[src/rtl/ice_uart_tx_arb.sv]
// ice_uart_tx_arb: shares one host-side UART transmitter between NUM_REQ
// byte-stream sources. Round-robin arbitration at packet granularity: the
// granted source keeps the UART until it presents a byte flagged last.
// Bytes are paced on uart_tx_empty. uart_tx_empty is ignored for
// GUARD_CYCLES cycles after each latch, because the uart takes a few cycles
// to drop it.
// Optional build macro: ICE_TX_ARB_WATCHDOG_EN adds a stall watchdog. If the
// owner withholds its next byte for TIMEOUT_CYCLES cycles, the packet is
// aborted and the sticky timeout_err flag is set. Without the macro,
// timeout_err is tied to 0.
module ice_uart_tx_arb #(
  parameter int NUM_REQ        = 4,
  parameter int GUARD_CYCLES   = 2,
  parameter int TIMEOUT_CYCLES = 65535
) (
  input  logic                 clk,
  input  logic                 reset,
  input  logic [NUM_REQ-1:0]   req_valid,
  input  logic [8*NUM_REQ-1:0] req_data,
  input  logic [NUM_REQ-1:0]   req_last,
  output logic [NUM_REQ-1:0]   req_ready,
  output logic                 uart_tx_latch,
  output logic [7:0]           uart_tx_data,
  input  logic                 uart_tx_empty,
  output logic                 busy,
  output logic [2:0]           grant_id,
  output logic                 timeout_err
);

  // Reject out-of-range configurations at elaboration time.
  generate
    if (NUM_REQ < 2 || NUM_REQ > 8 || GUARD_CYCLES < 1 || GUARD_CYCLES > 15 ||
        TIMEOUT_CYCLES < 1 || TIMEOUT_CYCLES > 65535) begin : g_bad_param
      $error("ice_uart_tx_arb: parameter out of range");
    end
  endgenerate

  typedef enum logic [1:0] {IDLE, LATCH, GUARD, DRAIN} state_t;

  state_t     state_reg, state_next;
  logic [2:0] grant_reg, grant_next;
  logic [2:0] ptr_reg, ptr_next;
  logic       busy_reg, busy_next;
  logic       last_f_reg, last_f_next;
  logic [7:0] data_reg, data_next;
  logic [3:0] gcnt_reg, gcnt_next;

  // Requester signals zero-extended to 8 entries so a 3-bit grant can index them.
  logic [7:0] valid_ext;
  logic [7:0] last_ext;
  logic [7:0] data_arr [8];

  logic       fire;
  logic       wd_abort;
  logic       sel_found;
  logic [2:0] sel_idx;
  logic [2:0] ptr_inc;

  genvar gi;
  generate
    for (gi = 0; gi < 8; gi++) begin : g_ext
      if (gi < NUM_REQ) begin : g_used
        assign valid_ext[gi] = req_valid[gi];
        assign last_ext[gi]  = req_last[gi];
        assign data_arr[gi]  = req_data[8*gi +: 8];
      end else begin : g_unused
        assign valid_ext[gi] = 1'b0;
        assign last_ext[gi]  = 1'b0;
        assign data_arr[gi]  = 8'h00;
      end
    end
    for (gi = 0; gi < NUM_REQ; gi++) begin : g_ready
      assign req_ready[gi] = fire && (grant_reg == 3'(gi));
    end
  endgenerate

  // A byte is consumed in LATCH as soon as the owner presents it.
  assign fire          = (state_reg == LATCH) && valid_ext[grant_reg];
  assign uart_tx_latch = fire;
  assign uart_tx_data  = fire ? data_arr[grant_reg] : data_reg;
  assign busy          = busy_reg;
  assign grant_id      = grant_reg;
  assign ptr_inc       = (grant_reg == 3'(NUM_REQ - 1)) ? 3'd0 : grant_reg + 3'd1;

  // Round-robin pick: first valid requester at or above the pointer, with wrap.
  always_comb begin
    logic [3:0] scan;
    scan      = 4'd0;
    sel_found = 1'b0;
    sel_idx   = ptr_reg;
    for (int k = 0; k < NUM_REQ; k++) begin
      scan = {1'b0, ptr_reg} + 4'(k);
      if (scan >= 4'(NUM_REQ)) scan = scan - 4'(NUM_REQ);
      if (!sel_found && valid_ext[scan[2:0]]) begin
        sel_found = 1'b1;
        sel_idx   = scan[2:0];
      end
    end
  end

`ifdef ICE_TX_ARB_WATCHDOG_EN
  logic [15:0] wd_cnt_reg;
  logic        timeout_reg;

  assign wd_abort    = (state_reg == LATCH) && !valid_ext[grant_reg] &&
                       (wd_cnt_reg == 16'(TIMEOUT_CYCLES - 1));
  assign timeout_err = timeout_reg;

  // Count consecutive stalled LATCH cycles; flag sticks until reset.
  always_ff @(posedge clk) begin
    if (reset) begin
      wd_cnt_reg  <= 16'd0;
      timeout_reg <= 1'b0;
    end else begin
      if (fire || wd_abort)
        wd_cnt_reg <= 16'd0;
      else if (state_reg == LATCH)
        wd_cnt_reg <= wd_cnt_reg + 16'd1;
      if (wd_abort)
        timeout_reg <= 1'b1;
    end
  end
`else
  assign wd_abort    = 1'b0;
  assign timeout_err = 1'b0;
`endif

  // Next-state and datapath updates; defaults hold every register.
  always_comb begin
    state_next  = state_reg;
    grant_next  = grant_reg;
    ptr_next    = ptr_reg;
    busy_next   = busy_reg;
    last_f_next = last_f_reg;
    data_next   = data_reg;
    gcnt_next   = gcnt_reg;
    case (state_reg)
      IDLE: begin
        // Once a grant is taken it is held while the uart is still busy.
        if (busy_reg) begin
          if (uart_tx_empty) state_next = LATCH;
        end else if (sel_found) begin
          grant_next = sel_idx;
          busy_next  = 1'b1;
          if (uart_tx_empty) state_next = LATCH;
        end
      end
      LATCH: begin
        if (fire) begin
          last_f_next = last_ext[grant_reg];
          data_next   = data_arr[grant_reg];
          gcnt_next   = 4'd0;
          state_next  = GUARD;
        end else if (wd_abort) begin
          busy_next  = 1'b0;
          ptr_next   = ptr_inc;
          state_next = IDLE;
        end
      end
      GUARD: begin
        if (gcnt_reg == 4'(GUARD_CYCLES - 1))
          state_next = DRAIN;
        else
          gcnt_next = gcnt_reg + 4'd1;
      end
      DRAIN: begin
        if (uart_tx_empty) begin
          if (last_f_reg) begin
            busy_next  = 1'b0;
            ptr_next   = ptr_inc;
            state_next = IDLE;
          end else begin
            state_next = LATCH;
          end
        end
      end
      default: state_next = IDLE;
    endcase
  end

  // State and datapath registers.
  always_ff @(posedge clk) begin
    if (reset) begin
      state_reg  <= IDLE;
      grant_reg  <= 3'd0;
      ptr_reg    <= 3'd0;
      busy_reg   <= 1'b0;
      last_f_reg <= 1'b0;
      data_reg   <= 8'h00;
      gcnt_reg   <= 4'd0;
    end else begin
      state_reg  <= state_next;
      grant_reg  <= grant_next;
      ptr_reg    <= ptr_next;
      busy_reg   <= busy_next;
      last_f_reg <= last_f_next;
      data_reg   <= data_next;
      gcnt_reg   <= gcnt_next;
    end
  end

endmodule

[config.mk]
export PLATFORM = asap7
export DESIGN_NAME = ice_uart_tx_arb
export DESIGN_NICKNAME = d
export VERILOG_FILES = /design/src/rtl/ice_uart_tx_arb.sv
export SDC_FILE = /design/constraint.sdc
export NUM_CORES = 1
export LEC_CHECK = 0
export ABC_AREA = 1
export CAP_MARGIN = 20
export CORE_MARGIN = 1
export CORE_UTILIZATION = 60
export CORNER = BC
export DETAILED_ROUTE_END_ITERATION = 10
export DONT_BUFFER_PORTS = 1
export GPL_TIMING_DRIVEN = 0
export PLACE_DENSITY_LB_ADDON = 0.2
export SLEW_MARGIN = 20
export SYNTH_ARGS = -nofsm -noshare
export SYNTH_HDL_FRONTEND = slang
export SYNTH_SLANG_ARGS = --single-unit
[constraint.sdc]
# times in ps, capacitances in fF
create_clock -name clk -period 550 [get_ports clk]
set_input_delay 27.5 -clock clk [delete_from_list [all_inputs] [get_ports clk]]
set_output_delay 27.5 -clock clk [all_outputs]
set_load 2 [all_outputs]
==> flow_summary.ini, run 1 <==
[synthesis]
synth_top_area_share_pct = 25.9
synth_ff_type = DFFHQNx1
synth.net_count = 251
yosys-top-cells-area = DFFHQNx1 (26%), OAI21x1 (14%), AO22x1 (9.0%)
syn_area_um2 = 24.8
netlist_instances = 208
synth-seq-cells = 22
synthArstFlopShare_pct = 0
yosys.area.top_type = DFFHQNx1
syn_area_per_cell_um2 = 0.119
ys_types = 30
yosysSeqAreaShare_pct = 25.9
ys_warn_count = 1

[clocking]
worstSkewPairLatency_ps = 35
numCtsBuffers = 3
clock_path_buffers = 2
cts_root_buf = BUFx2
cts_tree = built
clkSinkCount = 22
clkTransAtPathRegs_ps = 27
htreeDepth = 1

[setup_path]
cp_max_fo = 10
max_stage_delay_ps = 54
cp-end-kind = output port
cp_common_cell = OAI21x1
cp.arrival_ps = 223
worstPathCellList = INVx2, NOR2x1, AOI22x1, AOI21x1, BUFx3, OAI21x1, OAI21x1
slowest_stage = DFFHQNx1
crit_path_start_kind = flip-flop
required_ps = 523
critical_path_class = reg -> out

[routing]
first_iter_violations = 12
drc = 0
post_drt_wl_per_cell_um = 1.83
wl_um = 477
drt-pass1-iter-count = 3
ant_nets = 0
vias = 1778
vias_per_cell = 6.84

[power_and_ir_drop]
sequentialPowerShare_pct = 32.9
pwr-share-clk_pct = 10.4
leakagePower_nw = 15.9
peakVddDrop_mv = 4.02
p_per_area_nw_per_um2 = 10800
netSwitchingFraction_pct = 45.5
pwr-share-comb_pct = 56.6
p_int_mw = 0.156
switchingPower_mw = 0.131

[timing]
worst_slew_pin_slew_ps = 65.3
slew_headroom_pct = 79.6
rsz0062_at_grt = no
fin_ws_ps = 300
fin_tns_setup_ps = 0
hold_viol_final = 0
setup_viol = 0
max_freq_mhz = 4000
hold-worst-slack_ps = 8.71
fin_worst_skew_ps = 3.18
period_share_pct = 45.5
slew_violations = 0
fin_crit_ps = 250

[cells_and_area]
nets = 258
seq_area_um2 = 6.42
finish.instance_area_um2 = 26.6
drive_gt1_share_pct = 26.6
largest_reg_flops = 8
n_fill_cell = 217
antenna_cells = 0
area_growth_pct = 7.36
multi_input_area_um2 = 16.3

[place]
io_buffers = 0
dp_hpwl_um = 408
place.gp.congestion = 0.532
postPlaceCellArea_um2 = 26.1
preCtsSetupSlack_ps = 342

[global_route]
grt_first_pass_wirelength_um = 752
grt_overflow_total = 0
grt_pass1_vias = 1724
grt.total_usage_pct = 8.45
grt_max_degree = 13

[floorplan]
initial_core_util_pct = 62.6
core_region_area_um2 = 39.6
num_rows = 23
dieArea_um2 = 71.0
die_h_um = 8.43
die_w_um = 8.43
ios = 61

[flow_run]
cap_viol_max_count = 0

[outcome]
run_status = completed

[min_path]
worstHoldPathType = in -> reg
-- area by class of cell --
type	count	area share, %
Inverter	25	4.44
Tie cell	1	0.164
Sequential cell	22	24.1
Clock buffer	4	1.26
Multi-Input combinational cell	150	61.3
Timing Repair Buffer	2	0.548
Tap cell	46	5.04
Buffer	10	3.13
-- cell usage after synthesis (3+ instances only) --
| cell | number |
|---|---|
| OAI21x1 | 30 |
| DFFHQNx1 | 22 |
| INVx1 | 20 |
| NAND2x1 | 20 |
| AND2x2 | 19 |
| AO22x1 | 17 |
| NOR2x1 | 17 |
| AOI21x1 | 11 |
| BUFx2 | 7 |
| OA21x2 | 6 |
| AO21x1 | 5 |
| INVx2 | 4 |
| NOR2x2 | 4 |
| XOR2x2 | 3 |
-- critical path: cells and delay by family, from the launching register on --
family	cells	cell delay [ps]
AO/OA/AOI/OAI	4	63
buffers and inverters	2	50
flip-flops	1	54
AND/OR/NAND/NOR	1	15
-- path summary, 6_finish.rpt --
path	start	end	slack [ps]	cells past startpoint
max	grant_id[0]	uart_tx_data[2]	300	7
min	reset	busy	9	3
max reg2reg	ptr_reg[0]	busy	339	10
min reg2reg	gcnt_reg[1]	gcnt_reg[1]	39	1
-- layer usage --
layer  share of wire, %  global-route usage (%)  wire length [µm]  up-vias
M7                    0                       0                 0        -
M6                    0                       0                 0        0
M5                  6.3                    2.33                30        0
M4                   12                    4.26                57       35
M3                   47                    17.2               225      117
M2                   34                    17.4               163      916
M1                    -                       -                 -      710
-- stage by stage --
stage,util [%],instances,power (mW)
2_1_floorplan,-,208,0.244
6_report,67.2,260,0.287
3_3_place_gp,66.0,254,0.256
4_1_cts,67.2,260,0.288
5_1_grt,67.2,260,0.298
3_5_place_dp,66.0,254,0.259
-- power groups by stage --
stage          Combinational [mW]  Sequential (mW)  Clock, mW
2_1_floorplan               0.147           0.0965          0
3_3_place_gp                0.159           0.0971          0
3_5_place_dp                0.162           0.0974          0
4_1_cts                     0.163           0.0947     0.0307
5_1_grt                     0.170           0.0954     0.0318
6_report                    0.163           0.0946     0.0299
-- kinds of logic after synthesis --
family,after synthesis,synth area share (%)
and+or+nand+nor,71,27.4
buffers and inverters,35,8.12
other,1,0.177
AOI/OAI and AO/OA,75,35.8
xor gates and xnor gates,4,2.59
DFF,22,25.9
-- what timing repair did --
item	in CTS	in global routing
gates resized for setup	0	0
endpoints found under the hold margin	3	0
hold buffers	2	0
setup buffers	0	0
-- cell usage in the layout (no fill, tap or decap), types with 3 or more instances in the layout --
cell	count
OA21x2	6
OAI21x1	30
NOR2x2	4
XOR2x2	3
AO22x1	17
INVx1	20
DFFHQNx1	22
AO21x1	5
AND2x2	19
NAND2x1	20
INVx2	4
AOI21x1	11
NOR2x1	17
BUFx2	12
Power figures use the tool's default switching activity.
==> run 2: changes to the inputs <==
--- a/config.mk
+++ b/config.mk
@@ -8,7 +8,7 @@
 export ABC_AREA = 1
 export CAP_MARGIN = 20
 export CORE_MARGIN = 1
-export CORE_UTILIZATION = 60
+export CORE_UTILIZATION = 57
 export CORNER = BC
 export DETAILED_ROUTE_END_ITERATION = 10
 export DONT_BUFFER_PORTS = 1
==> constraint.sdc (replaced) <==
# times in ps, capacitances in fF
create_clock -name clk -period 200 [get_ports clk]
set_input_delay 10 -clock clk [delete_from_list [all_inputs] [get_ports clk]]
set_output_delay 10 -clock clk [all_outputs]
set_load 2 [all_outputs]
==> flow_summary.ini, run 2 (synthesis gave the netlist of run 1 again) <==
[timing]
period_share_pct = 104
slew_violations = 0
max_freq_mhz = 4800
slew_headroom_pct = 79.4
fin_ws_ps = -8.32
fin_worst_skew_ps = 3.73
fin_crit_ps = 208
hold-worst-slack_ps = 3.09
setup_viol = 15
worst_slew_pin_slew_ps = 65.8
rsz0062_at_grt = yes
hold_viol_final = 0

[routing]
vias_per_cell = 6.83
vias = 1926
ant_nets = 0
first_iter_violations = 19
drc = 0
wl_um = 520
drt-pass1-iter-count = 2
post_drt_wl_per_cell_um = 1.84

[setup_path]
cp_max_fo = 5
required_ps = 190
crit_start = grant_id[0]
cp_common_cell = OAI21x1
cp.arrival_ps = 198
r2r_cells = 8
crit_path_start_kind = flip-flop
r2r-end = state_reg[0]
worstPathCellList = BUFx6f, AND2x4, AOI22x1, AOI21x1, BUFx3, OAI21x1, OAI21x1
max_stage_delay_ps = 50
rrSetupSlack_ps = -1
slowest_stage = DFFHQNx2
cp-end-kind = output port
critical_path_class = reg -> out
worstReg2RegStart = ptr_reg[0]
worstSetupEndpoint = uart_tx_data[3]

[floorplan]
core_region_area_um2 = 42.3
die_h_um = 8.59
ios = 61
num_rows = 24
dieArea_um2 = 73.8
die_w_um = 8.59
initial_core_util_pct = 58.5

[power_and_ir_drop]
peakVddDrop_mv = 6.14
leakagePower_nw = 19.3
power.total_mw = 0.865
p_per_area_nw_per_um2 = 29300

[min_path]
worstHoldPathType = in -> reg
holdPathStages = 2

[cells_and_area]
nets = 278
area_growth_pct = 19.2
antenna_cells = 0
final_common_cell = OAI21x1
drive_gt1_share_pct = 38.5
fin_util_pct = 69.7
final_cells = 282
mostFrequentLayoutCells = OAI21x1 (30), DFFHQNx1 (21), INVx1 (18), AO22x1 (17), BUFx3 (16)
largest_reg_flops = 8
finish.instance_area_um2 = 29.5

[place]
place.gp.congestion = 0.545
dp_hpwl_um = 416
dp.cells = 256
io_buffers = 0
postPlaceCellArea_um2 = 26.2

[clocking]
numCtsBuffers = 3
cts_root_buf = BUFx2
htreeDepth = 1
clkTransAtPathRegs_ps = 28
cts_tree = built
worstSkewPairLatency_ps = 36
clkSinkCount = 22
clock_path_buffers = 2

[flow_run]
cap_viol_max_count = 0

[global_route]
grt_overflow_total = 0
grt_pass1_vias = 1835
grt_max_degree = 14
grt.total_usage_pct = 8.73
grt_first_pass_wirelength_um = 849

[outcome]
violations = setup timing
run_status = complete, but fails checks
[run 2: changes by cell type in the layout (fill, tap and decap cells not counted), sizes merged]
cell	previous run	this run
BUF	16	35
INV	25	26
[run 2: per-layer routing]
layer	share of wire [%]	wire, µm	vias up	track usage, %
M7	0	0	-	0
M1	-	-	749	-
M2	35	180	987	17.2
M6	0	0	2	0
M4	9.4	49	54	3.51
M5	7.1	37	2	3.33
M3	48	252	132	18.1
[run 2: how the worst min path moves through the flow]
stage / from / end / slack [ps]
after detailed placement: reset / busy / 5
after CTS: reset / busy / 1
after global routing: reset / busy / 2
after global placement: reset / busy / 5
final: uart_tx_empty / ptr_reg[1] / 3
after floorplan: reset / busy / 5
[run 2: layout make-up]
type                       count  area [µm²]
buffer                        10       0.962
clock buffer                   3       0.219
clock inverter                 1      0.0729
fill                         217        12.8
inverter                      25        1.28
multi-input combinational    150        17.1
sequential                    22        6.43
tap                           48        1.40
tie                            1      0.0437
timing repair buffer          22        1.97
[run 2: worst max-delay path: cells and delay by family (launching register included)]
| kind | cells | cell delay [ps] |
|---|---|---|
| AO/OA/AOI/OAI | 4 | 53 |
| buffers and inverters | 2 | 42 |
| flip-flops | 1 | 50 |
| AND/OR/NAND/NOR | 1 | 15 |
[run 2: repair_timing]
action,4_1_cts,5_1_grt
cloned,2,0
pin swaps,15,16
gates resized for setup,19,11
hold endpoints to repair,9,0
setup endpoints to repair,30,22
setup buffers,14,1
hold buffers,5,0
[run 2: power breakdown]
group          internal [mW]  switching, mW  leakage (nW)  total [mW]
combinational          0.222          0.309          15.5       0.531
clock                 0.0234         0.0524         0.179      0.0757
sequential             0.229         0.0288          3.64       0.258
total                  0.475          0.390          19.3       0.865
[run 2: stage by stage]
| stage | setup TNS, ps | setup slack, ps |
|---|---|---|
| 2_1_floorplan | 0 | 5.39 |
| 3_3_place_gp | -71.2 | -7.34 |
| 3_5_place_dp | -126 | -10.3 |
| 4_1_cts | -51.3 | -7.64 |
| 5_1_grt | -163 | -15.3 |
| 6_report | -69.6 | -8.32 |
==> run 3: changes to the inputs <==
--- a/config.mk
+++ b/config.mk
@@ -14,6 +14,8 @@
 export DONT_BUFFER_PORTS = 1
 export GPL_TIMING_DRIVEN = 0
 export PLACE_DENSITY_LB_ADDON = 0.2
+export RECOVER_POWER = 100
+export SKIP_LAST_GASP = 1
 export SLEW_MARGIN = 20
 export SYNTH_ARGS = -nofsm -noshare
 export SYNTH_HDL_FRONTEND = slang
==> flow_summary.ini, run 3 (synthesis gave the netlist of run 1 again) <==
[clocking]
htreeDepth = 1
clkTransAtPathRegs_ps = 28
worstSkewPairLatency_ps = 36
clock_path_buffers = 2
numCtsBuffers = 3
cts_tree = built
clkSinkCount = 22
cts_root_buf = BUFx2

[timing]
hold-worst-slack_ps = 2.96
worst_slew_pin_slew_ps = 65.9
hold_viol_final = 0
setup_viol = 14
rsz0062_at_grt = yes
period_share_pct = 104
fin_ws_ps = -8.26
slew_headroom_pct = 79.4
max_freq_mhz = 4800
fin_crit_ps = 208
fin_worst_skew_ps = 3.60
slew_violations = 0

[routing]
vias_per_cell = 6.75
post_drt_wl_per_cell_um = 1.85
vias = 1904
drt-pass1-iter-count = 2
first_iter_violations = 5
drc = 0
ant_nets = 0
wl_um = 521

[setup_path]
cp_max_fo = 5
rrSetupSlack_ps = -0.8
worstReg2RegStart = ptr_reg[0]
critical_path_class = reg -> out
crit_path_start_kind = flip-flop
r2r_cells = 8
required_ps = 190
r2r-end = state_reg[0]
cp-end-kind = output port
cp.arrival_ps = 198

[place]
dp.cells = 256
preCtsSetupSlack_ps = -10.3
dp_hpwl_um = 416
place.gp.congestion = 0.545
io_buffers = 0

[cells_and_area]
drive_gt1_share_pct = 38.5
final_cells = 282
mostFrequentLayoutCells = OAI21x1 (30), DFFHQNx1 (21), INVx1 (18), AND2x2 (18), AO22x1 (17)
seq_area_um2 = 6.43
final_common_cell = OAI21x1
nets = 278
area_growth_pct = 18.5
multi_input_area_um2 = 17.0
antenna_cells = 0
largest_reg_flops = 8
n_fill_cell = 219

[power_and_ir_drop]
p_per_area_nw_per_um2 = 29300
leakagePower_nw = 19.1
peakVddDrop_mv = 6.12
power.total_mw = 0.860

[min_path]
holdPathStages = 2
hold_start = uart_tx_empty
holdPathEnd = ptr_reg[1]
worstHoldPathType = in -> reg

[floorplan]
ios = 61
num_rows = 24
die_h_um = 8.59
die_w_um = 8.59
initial_core_util_pct = 58.5
core_region_area_um2 = 42.3
dieArea_um2 = 73.8

[global_route]
grt_pass1_vias = 1835
grt_first_pass_wirelength_um = 849
grt_max_degree = 14
grt_overflow_total = 0
grt.total_usage_pct = 8.73

[outcome]
violations = setup timing
run_status = complete, but fails checks

[flow_run]
cap_viol_max_count = 0
==> run 3: cell types whose count changed in the layout (fill, tap and decap cells not counted) <==
| cell | before | now |
|---|---|---|
| AND2x2 | 15 | 18 |
| AND2x4 | 4 | 1 |
==> run 3: how the worst max path moves through the flow <==
stage / start / end / depth (start not counted)
2_1_floorplan: ptr_reg[0] / state_reg[0] / 10
3_3_place_gp: grant_id[0] / data_reg[0] / 7
3_5_place_dp: grant_id[0] / data_reg[7] / 8
4_1_cts: state_reg[1] / uart_tx_data[3] / 7
5_1_grt: grant_id[0] / uart_tx_data[3] / 7
6_report: grant_id[0] / uart_tx_data[3] / 7
==> run 3: critical path: stages (launching register included) <==
cell	delay, ps
DFFHQNx2	50
BUFx6f	18
AND2x4	15
AOI22x1	9
AOI21x1	23
BUFx3	25
OAI21x1	11
OAI21x1	10
==> run 3: layout make-up <==
type,instances,area share (%)
buffer,10,3.28
clock buffer,3,0.745
clock inverter,1,0.248
inverter,25,4.37
multi-input combinational,150,57.8
sequential,22,21.9
tap,48,4.77
tie,1,0.149
timing repair buffer,22,6.71
==> run 3: power breakdown <==
part	switching (mW)	total [mW]	internal (mW)
Sequential	0.0288	0.258	0.229
Clock	0.0522	0.0756	0.0234
Combinational	0.306	0.526	0.220
==> run 3: timing repair <==
action / in CTS / in global routing
endpoints found under the setup margin: 30 / 22
cloned: 2 / 0
pin swaps: 15 / 16
gates resized for setup: 18 / 9
setup buffers: 14 / 1
hold endpoints to repair: 9 / 0
hold buffers: 5 / 0
==> run 3: per-layer routing <==
metal	wire (µm)	up-vias	global-route usage, %
M7	0	-	0
M2	185	984	17.2
M3	254	113	18.1
M6	0	2	0
M4	44	54	3.51
M1	-	749	-
M5	36	2	3.33
==> run 3: per-stage QoR <==
stage / area (µm²) / TNS [ps] / util, %
after floorplan: 24.8 / 0 / -
after global placement: 26.2 / -71.2 / 61.8
after detailed placement: 26.2 / -126 / 61.8
after CTS: 29.0 / -54.4 / 68.4
after global routing: 29.3 / -163 / 69.3
final: 29.3 / -69.2 / 69.3
